[src/rtl/uart_rx_byte.sv]
// uart_rx_byte -- 8N1 asynchronous serial receiver with a one-entry output
// holding register.
//
// The incoming line is passed through a two-flop synchroniser (rx_s). All
// receiver decisions use rx_s only. A falling rx_s in IDLE starts a half-bit
// countdown to the middle of the start bit. Each data bit is then sampled one
// full bit period later, LSB first, followed by the stop bit.
//
// Ports:
//   clk        system clock, all logic on posedge
//   rst        asynchronous, active-high reset
//   rx         serial line, idle high, LSB first
//   rx_data    received byte, stable while rx_valid=1
//   rx_valid   byte available, held until accepted
//   rx_ready   consumer accept
//   frame_err  one-cycle pulse: stop bit sampled low
//   overrun    one-cycle pulse: byte completed while the holding register was full
//   state_dbg  current receiver state (debug observation only)
//
// Handshake: a byte transfers on every posedge where rx_valid & rx_ready are
// both 1. rx_valid never drops without a transfer. rx_data does not change
// while rx_valid=1, except when a new byte loads on the same edge as a
// transfer. rx_ready is ignored while rx_valid=0. The receiver never stalls the
// line. A byte that finds the register full and not being drained is dropped
// and reported on overrun.
module uart_rx_byte #(
  parameter int BAUD_DIV = 1303,
  parameter int HALF_DIV = BAUD_DIV / 2
) (
  input  logic       clk,
  input  logic       rst,
  input  logic       rx,
  output logic [7:0] rx_data,
  output logic       rx_valid,
  input  logic       rx_ready,
  output logic       frame_err,
  output logic       overrun,
  output logic [2:0] state_dbg
);

  localparam int CW = (BAUD_DIV > 1) ? $clog2(BAUD_DIV) : 1;
  localparam logic [CW-1:0] BAUD_RELOAD = CW'(BAUD_DIV - 1);
  localparam logic [CW-1:0] HALF_RELOAD = CW'(HALF_DIV - 1);

  localparam logic [2:0] S_IDLE      = 3'd0;
  localparam logic [2:0] S_START     = 3'd1;
  localparam logic [2:0] S_DATA      = 3'd2;
  localparam logic [2:0] S_STOP      = 3'd3;
  localparam logic [2:0] S_WAIT_HIGH = 3'd4;

  logic          sync1_q, sync1_d;
  logic          rx_s_q, rx_s_d;
  logic [2:0]    state_q, state_d;
  logic [CW-1:0] cnt_q, cnt_d;
  logic [2:0]    bit_idx_q, bit_idx_d;
  logic [7:0]    shift_q, shift_d;
  logic [7:0]    data_q, data_d;
  logic          valid_q, valid_d;
  logic          fe_q, fe_d;
  logic          ov_q, ov_d;
  logic          cnt_zero;
  logic          load;

  always_comb begin
    sync1_d   = rx;
    rx_s_d    = sync1_q;
    state_d   = state_q;
    cnt_d     = cnt_q;
    bit_idx_d = bit_idx_q;
    shift_d   = shift_q;
    data_d    = data_q;
    valid_d   = valid_q;
    fe_d      = 1'b0;
    ov_d      = 1'b0;
    load      = 1'b0;
    cnt_zero  = (cnt_q == '0);

    case (state_q)
      S_IDLE: begin
        if (!rx_s_q) begin
          state_d = S_START;
          cnt_d   = HALF_RELOAD;
        end
      end
      S_START: begin
        if (cnt_zero) begin
          // A line that is high again at mid start bit was only a glitch.
          if (rx_s_q) begin
            state_d = S_IDLE;
          end else begin
            state_d   = S_DATA;
            bit_idx_d = 3'd0;
            cnt_d     = BAUD_RELOAD;
          end
        end else begin
          cnt_d = cnt_q - 1'b1;
        end
      end
      S_DATA: begin
        if (cnt_zero) begin
          shift_d[bit_idx_q] = rx_s_q;
          cnt_d              = BAUD_RELOAD;
          if (bit_idx_q == 3'd7) begin
            state_d = S_STOP;
          end else begin
            bit_idx_d = bit_idx_q + 3'd1;
          end
        end else begin
          cnt_d = cnt_q - 1'b1;
        end
      end
      S_STOP: begin
        if (cnt_zero) begin
          if (rx_s_q) begin
            state_d = S_IDLE;
            // The register can take the byte if it is empty or drains now.
            if (!valid_q || rx_ready) begin
              load = 1'b1;
            end else begin
              ov_d = 1'b1;
            end
          end else begin
            fe_d    = 1'b1;
            state_d = S_WAIT_HIGH;
          end
        end else begin
          cnt_d = cnt_q - 1'b1;
        end
      end
      S_WAIT_HIGH: begin
        // Hold off until the line returns high so a break reports only once.
        if (rx_s_q) begin
          state_d = S_IDLE;
        end
      end
      default: begin
        state_d = S_IDLE;
      end
    endcase

    if (load) begin
      data_d  = shift_q;
      valid_d = 1'b1;
    end else if (valid_q && rx_ready) begin
      valid_d = 1'b0;
    end
  end

  always_ff @(posedge clk or posedge rst) begin
    if (rst) begin
      sync1_q   <= 1'b1;
      rx_s_q    <= 1'b1;
      state_q   <= S_IDLE;
      cnt_q     <= '0;
      bit_idx_q <= 3'd0;
      shift_q   <= 8'h00;
      data_q    <= 8'h00;
      valid_q   <= 1'b0;
      fe_q      <= 1'b0;
      ov_q      <= 1'b0;
    end else begin
      sync1_q   <= sync1_d;
      rx_s_q    <= rx_s_d;
      state_q   <= state_d;
      cnt_q     <= cnt_d;
      bit_idx_q <= bit_idx_d;
      shift_q   <= shift_d;
      data_q    <= data_d;
      valid_q   <= valid_d;
      fe_q      <= fe_d;
      ov_q      <= ov_d;
    end
  end

  assign rx_data   = data_q;
  assign rx_valid  = valid_q;
  assign frame_err = fe_q;
  assign overrun   = ov_q;
  assign state_dbg = state_q;

endmodule

[config.mk]
export PLATFORM = asap7
export DESIGN_NAME = uart_rx_byte
export DESIGN_NICKNAME = d
export VERILOG_FILES = /design/src/rtl/uart_rx_byte.sv
export SDC_FILE = /design/constraint.sdc
export NUM_CORES = 1
export LEC_CHECK = 0
export BUFFER_PORTS_ARGS = -buffer_cell BUFx2_ASAP7_75t_R
export CAP_MARGIN = 20
export CORE_ASPECT_RATIO = 2
export CORE_MARGIN = 1
export CORE_UTILIZATION = 54
export CORNER = WC
export CTS_CLUSTER_SIZE = 14
export DETAILED_ROUTE_END_ITERATION = 7
export GPL_TIMING_DRIVEN = 0
export PLACE_DENSITY_LB_ADDON = 0.3
export SLEW_MARGIN = 20
export SYNTH_ARGS = -nofsm -noshare
export SYNTH_HDL_FRONTEND = slang
export SYNTH_SLANG_ARGS = --single-unit
[constraint.sdc]
# times in ps, capacitances in fF
create_clock -name clk -period 407 [get_ports clk]
set_clock_uncertainty 15 [all_clocks]
set_input_delay 61.05 -clock clk [delete_from_list [all_inputs] [get_ports clk]]
set_output_delay 61.05 -clock clk [all_outputs]
set_load 0.5 [all_outputs]
==> metrics.md, run 1 <==
| Metric | Value |
|---|---|
| Status | complete, but fails checks |
| Failing checks | negative setup slack |
| RSZ-0062 raised after global routing | yes |
| Setup TNS | -76.0 ps |
| Worst Tran Pin Value | 101 ps |
| Hold_ws | 3.61 ps |
| Fin crit share | 102% |
| Final Max Tran Viols | 0 |
| Reg2Reg Setup Slack | -8 ps |
| Worst path cell trace | AND5x2 > NAND3x2 > OR4x2 > AND2x2 > AOI21x1 |
| Yosys warns | 1 |
| Initial Utilization | 55.8% |
| CP Max Fanout | 8 |
| Post-synthesis instance area | 30.0 um2 |
| Rel. slew slack | 68.4% |
| Synth unique cells | 29 |
| Core area | 53.7 um2 |
| Combinational fraction of design power | 6.0% |
| Sw Share | 26.7% |
| Worst Setup End Kind | register |
| Setup ws final | -8.23 ps |
| Number of cell rows | 38 |
| Placed inst area | 35.6 um2 |
| Post-synthesis sequential area ratio | 48.1% |
| Synth Area per Inst | 0.143 um2 |
| Startpoint class of the critical path | register |
| Top-area cell type share of the netlist area | 48.1% |
| Fin area | 38.2 um2 |
| Post-synth top flop | DFFASRHQNx1 |
| Cell area power density | 3090 nW/um2 |
| Total power | 118 uW |
| Tot GR Track Use | 7.63% |
| Worst path top cell family by delay | simple AND/OR/NAND/NOR gates |
| MaxCap Viol Count | 0 |
| Final WL | 523 um |
| Via count | 2063 |
| Flop pwr share | 49.4% |
| WL M2 | 145 um |
| Max Buffers Root-to-Sink | 2 |
| Full die area | 91.1 um2 |
| CTS Buf Count | 5 |
| Synth-to-layout area growth | 27.4% |
| ANT cells | 0 |
| H-tree levels | 2 |
| WL M4 | 27 um |
| Internal power | 86.0 uW |
| Fraction of layout cells with a size suffix above 1 | 34.6% |
| Avg WL per Cell | 1.41 um |
| Slowest CP cell | DFFASRHQNx1 |
| Slowest stage delay, CP | 103 ps |
| Nets@finish | 298 |
| Residual DRC count | 0 |
| CTS tree | built |
| Clock slew at reported path FFs | 53 ps |
| Ys async rst share | 100% |
| Hold/Removal Path Class | in -> async |
| DRT antenna net count | 0 |
| Num ports | 18 |
| Sw Pwr | 31.5 uW |
| Placed wire-length estimate | 410 um |
| Clock power share | 44.7% |
| Worst path required time | 438 ps |
| Vias per inst | 5.56 |
| Pin count of the biggest net entering global routing | 17 |
| Final Hold Vio Count | 0 |
| Area leader, netlist | DFFASRHQNx1 |
| Drt pass-1 iters | 4 |
| Sink Count | 38 |
| Die height | 12.5 um |
| Worst path arrival time | 447 ps |
| Dominant cells by area after synthesis | DFFASRHQNx1 48%, AOI21x1 7.4%, AO21x1 5.5%, INVx1 4.5%, AND2x2 3.8% |
| Fmax achieved | 2410 MHz |
| Flip-flop and latch count after synthesis | 38 |
| RePlAce Congestion | 0.536 |
| DIE WIDTH | 7.27 um |
| Fin crit period | 415 ps |
| Worst vdd ir | 2900 uV |
| GRT overflow | 0 |
| Leak pwr | 0.472 uW |
| # port buffers | 17 |
| Root buffer cell | BUFx2 |
| WS Path Type | reg -> reg |
| First-pass GRT wire length | 876 um |
| Vias in the first global route | 2065 |
| Iter 0 DRT Violations | 47 |
| Setup Viol. Count Final | 14 |
| DR WL M3 | 328 um |
| Worst-Skew Late Latency | 79 ps |
| WP buf/inv | 0 |
| Syn Inst Count | 210 |
[worst min-delay path, stage by stage]
cell and delay (ps):
BUFx2 23, BUFx2 27, INVx2 41
[kinds of logic after synthesis]
group / Yosys count / share of synthesized area [%]
buffers and inverters: 45 / 8.75
other: 1 / 0.146
and+or+nand+nor: 67 / 21.6
DFF: 38 / 48.1
AOI/OAI and AO/OA: 59 / 21.4
[metrics by stage]
stage | std cells | util (%) | worst slack [ps]
floorplan | 247 | - | -30.4
global placement | 340 | 65.5 | -51.2
detailed placement | 342 | 66.2 | -56.3
CTS | 371 | 70.9 | -3.83
global route | 371 | 71.1 | -19.4
finish | 371 | 71.1 | -8.23
[path summary, 6_finish.rpt]
kind                                           start                       end  cells past startpoint
worst max-delay path            cnt_q[3]$_DFFE_PP0P_    rx_data[3]$_DFFE_PP0P_                      5
worst min-delay path                             rst  state_dbg[2]$_DFFE_PP0P_                      3
worst max register to register  cnt_q[3]$_DFFE_PP0P_    rx_data[3]$_DFFE_PP0P_                      5
min in group clk                                  rx          rx_s_d$_DFF_PP1_                      3
max in group asynchronous                        rst    shift_q[3]$_DFFE_PP0P_                      5
worst min register to register      rx_s_d$_DFF_PP1_          rx_s_q$_DFF_PP1_                      1
[synth_stat cells, types with 5 or more instances]
library cell / n
NOR2x1: 7
BUFx3: 5
NAND2x1: 11
OA21x2: 10
AND4x2: 5
OR3x1: 8
AND3x1: 9
DFFASRHQNx1: 38
AOI21x1: 19
AND4x1: 9
AO21x1: 19
INVx1: 31
AND2x2: 13
[layout by cell type (no fill, tap or decap), drive strengths merged]
cell and n:
OA21 10, AO31 1, OR2 1, NAND2 11, BUF 59, AND4 14, OAI22 1, INV 34
DFFASRHQN 38, AO21 19, OR4 1, AO22 1, AND2 13, TIEHI 38, AND5 2, AND3 9
AOI21 19, NAND3 1, AOI22 3, OR3 8, OAI21 1, AO32 1, OA211 3, NOR2 7
[registers in the layout (all words and copies together) (netlist names)]
name / cells
frame_err: 1
overrun: 1
rx_data: 8
rx_s_q: 1
cnt_q: 11
state_dbg: 3
bit_idx_q: 3
shift_q: 8
rx_s_d: 1
rx_valid: 1
[layout make-up]
| cell class | count | area (um2) |
|---|---|---|
| Tie cell | 38 | 1.66 |
| Tap cell | 76 | 2.22 |
| Inverter | 34 | 1.55 |
| Multi-Input combinational cell | 126 | 13.2 |
| Fill cell | 286 | 15.5 |
| Clock buffer | 8 | 0.816 |
| Buffer | 11 | 1.17 |
| Sequential cell | 38 | 14.4 |
| Timing Repair Buffer | 40 | 3.16 |
[routing by layer]
layer	share of wire (%)	GRT usage, %
M7	0	0
M4	5.2	1.79
M6	0	0
M5	4.0	2.93
M2	28	11.7
M3	63	19.7
[power groups by stage]
| stage | registers [uW] | clock network, uW | logic [uW] |
|---|---|---|---|
| floorplan | 60.3 | 0 | 4.67 |
| global placement | 60.4 | 0 | 5.54 |
| detailed placement | 60.3 | 0 | 6.40 |
| CTS | 58.3 | 53.8 | 6.93 |
| global route | 58.3 | 56.1 | 7.55 |
| finish | 58.3 | 52.7 | 7.03 |
[repair_timing]
item,in CTS,in global routing
setup buffers,16,0
hold buffers,4,0
cloned,1,0
hold endpoints to repair,15,0
endpoints found under the setup margin,33,21
pin swaps,10,2
gates resized for setup,4,2
(Power assumes the default switching activity.)
==> run 2, diff against run 1 <==
- CORE_MARGIN: 1 -> 2
- CORE_UTILIZATION: 54 -> 55
- PLACE_DENSITY: unset -> 0.76
- PLACE_DENSITY_LB_ADDON: 0.3 -> unset
- clock period: 407 -> 430 ps (I/O delays scaled with it)
==> run 2 against run 1 <==
Flip-flop and latch count stayed put; maximum frequency is 2.2% lower; largest cell class unchanged; via count is 1.8% higher; clock power is 22% lower; combinational power is 3% lower; the run now ends clean; first-iteration DRC count is 15% higher; cell count is 0.27% lower; critical path depth is 1 higher; register-to-register slack better by 14 ps; worst hold slack better by 7.7 ps; sequential share of layout area is 0.30 points higher.
==> metrics.md, run 2 (same netlist as run 1, synthesis figures left out) <==
| Metric | Value |
|---|---|
| Iter 0 DRT Violations | 54 |
| Fillcell total | 283 |
| Fraction of layout cells with a size suffix above 1 | 34.0% |
| CTS tree | built |
| Max Buffers Root-to-Sink | 2 |
| Clock slew at reported path FFs | 60 ps |
| Tot GR Track Use | 4.86% |
| # port buffers | 17 |
| Most frequent cells in the layout | 43 x BUFx2, 38 x DFFASRHQNx1, 38 x TIEHIx1 |
| Slowest stage delay, CP | 107 ps |
| First-pass GRT wire length | 870 um |
| Placed wire-length estimate | 384 um |
| Max reg flops | 11 |
| Setup TNS | 0 ps |
| Core area | 52.6 um2 |
| Avg WL per Cell | 1.38 um |
| Final Max Tran Viols | 0 |
| Synth-to-layout area growth | 26.4% |
| Pin count of the biggest net entering global routing | 16 |
| Worst Tran Pin Value | 82.8 ps |
| Final Hold Vio Count | 0 |
| Area of the multi-input gates | 13.1 um2 |
| Worst slack, placed | -32.1 ps |
| Initial Utilization | 57.0% |
| Startpoint class of the critical path | register |
| Slowest CP cell | DFFASRHQNx1 |
| GRT overflow | 0 |
| Worst Setup End Kind | register |
| Sink Count | 38 |
| Biggest register | cnt_q |
| Leak pwr | 0.463 uW |
| Hold/Removal Path Class | in -> reg |
| Setup Viol. Count Final | 0 |
| Storage element area | 14.4 um2 |
| Num ports | 18 |
| Drt pass-1 iters | 2 |
| Residual DRC count | 0 |
| RePlAce Congestion | 0.516 |
| Number of cell rows | 38 |
| Fin crit share | 98.7% |
| Rel. slew slack | 74.1% |
| Fin crit period | 425 ps |
| Status | complete, no violations |
| Die height | 14.4 um |
| Setup ws final | 5.40 ps |
| Vias per inst | 5.68 |
| Most common cell after layout, fill and taps aside | BUFx2 |
| Worst-Skew Late Latency | 84 ps |
| Vias in the first global route | 1931 |
| WL M4 | 40 um |
| Via count | 2100 |
| CTS Buf Count | 5 |
| WS Path Type | reg -> reg |
| Worst path cell trace | AND5x2 > BUFx3 > AND4x2 > INVx1 > AO21x1 > AOI22x1 |
| Worst path required time | 466 ps |
| Fmax achieved | 2360 MHz |
| WL M2 | 185 um |
| DRT antenna net count | 0 |
| Top layer in use | M5 |
| DIE WIDTH | 9.22 um |
| Nets@finish | 297 |
| CP Max Fanout | 6 |
| Full die area | 133 um2 |
| ANT cells | 0 |
| MaxCap Viol Count | 0 |
| DR WL M3 | 272 um |
| Worst vdd ir | 2290 uV |
| Cell area power density | 2720 nW/um2 |
| Worst path arrival time | 461 ps |
| Root buffer cell | BUFx2 |
| H-tree levels | 2 |
| Final WL | 509 um |
==> run 2: final cells by class <==
type / instances / area share (%)
flip-flops and latches: 38 / 38.0
multi-input cells: 126 / 34.6
repair buffers: 39 / 8.43
well taps: 76 / 5.85
tie cells: 38 / 4.39
inverters: 34 / 4.08
plain buffers: 11 / 3.04
clock buffers: 5 / 0.962
clock inverters: 3 / 0.654
==> run 2: worst paths after layout <==
path	start	to	slack (ps)	cells after the start
setup / recovery	cnt_q[2]$_DFFE_PP0P_	cnt_q[9]$_DFFE_PP0P_	5	6
hold / removal	rx	rx_s_d$_DFF_PP1_	11	3
setup reg to reg	cnt_q[2]$_DFFE_PP0P_	cnt_q[9]$_DFFE_PP0P_	5	6
hold reg to reg	rx_s_d$_DFF_PP1_	rx_s_q$_DFF_PP1_	55	1
max in group asynchronous	rst	rx_s_q$_DFF_PP1_	225	6
min in group asynchronous	rst	rx_valid$_DFFE_PP0P_	20	4
==> run 2: per-layer routing <==
layer | vias up | track usage [%]
M5 | 0 | 1.52
M1 | 834 | -
M4 | 14 | 2.27
M2 | 1171 | 10.1
M7 | - | 0
M6 | 0 | 0
M3 | 81 | 9.82
==> run 2: repair_timing <==
| action | 4_1_cts | 5_1_grt |
|---|---|---|
| resized for setup | 1 | 3 |
| pin swaps | 1 | 4 |
| endpoints found under the hold margin | 13 | 0 |
| setup buffers | 7 | 8 |
| endpoints found under the setup margin | 29 | 11 |
| hold buffers | 5 | 0 |
==> run 2: where the power goes <==
part	internal [uW]	switching [uW]	total, uW
clock network	12.2	29.0	41.3
registers	54.8	0.234	55.1
logic	2.10	4.38	6.85
total	69.1	33.6	103
==> run 2: worst max-delay path: cells and delay by family, from the launching register on <==
kind | cells | cell delay [ps]
simple gates | 2 | 150
flops | 1 | 107
buf+inv | 2 | 60
compound gates | 2 | 58
==> run 2: metrics by stage <==
| stage | power (uW) | std cells | instance area [um2] | hold WS, ps | utilization [%] |
|---|---|---|---|---|---|
| 2_1_floorplan | 61.5 | 247 | 31.7 | 30.6 | - |
| 3_3_place_gp | 62.4 | 340 | 35.2 | 54.9 | 66.8 |
| 3_5_place_dp | 63.2 | 342 | 35.6 | 56.4 | 67.6 |
| 4_1_cts | 104 | 362 | 37.1 | 8.28 | 70.5 |
| 5_1_grt | 108 | 370 | 37.9 | 0.140 | 72.0 |
| 6_report | 103 | 370 | 37.9 | 11.3 | 72.0 |
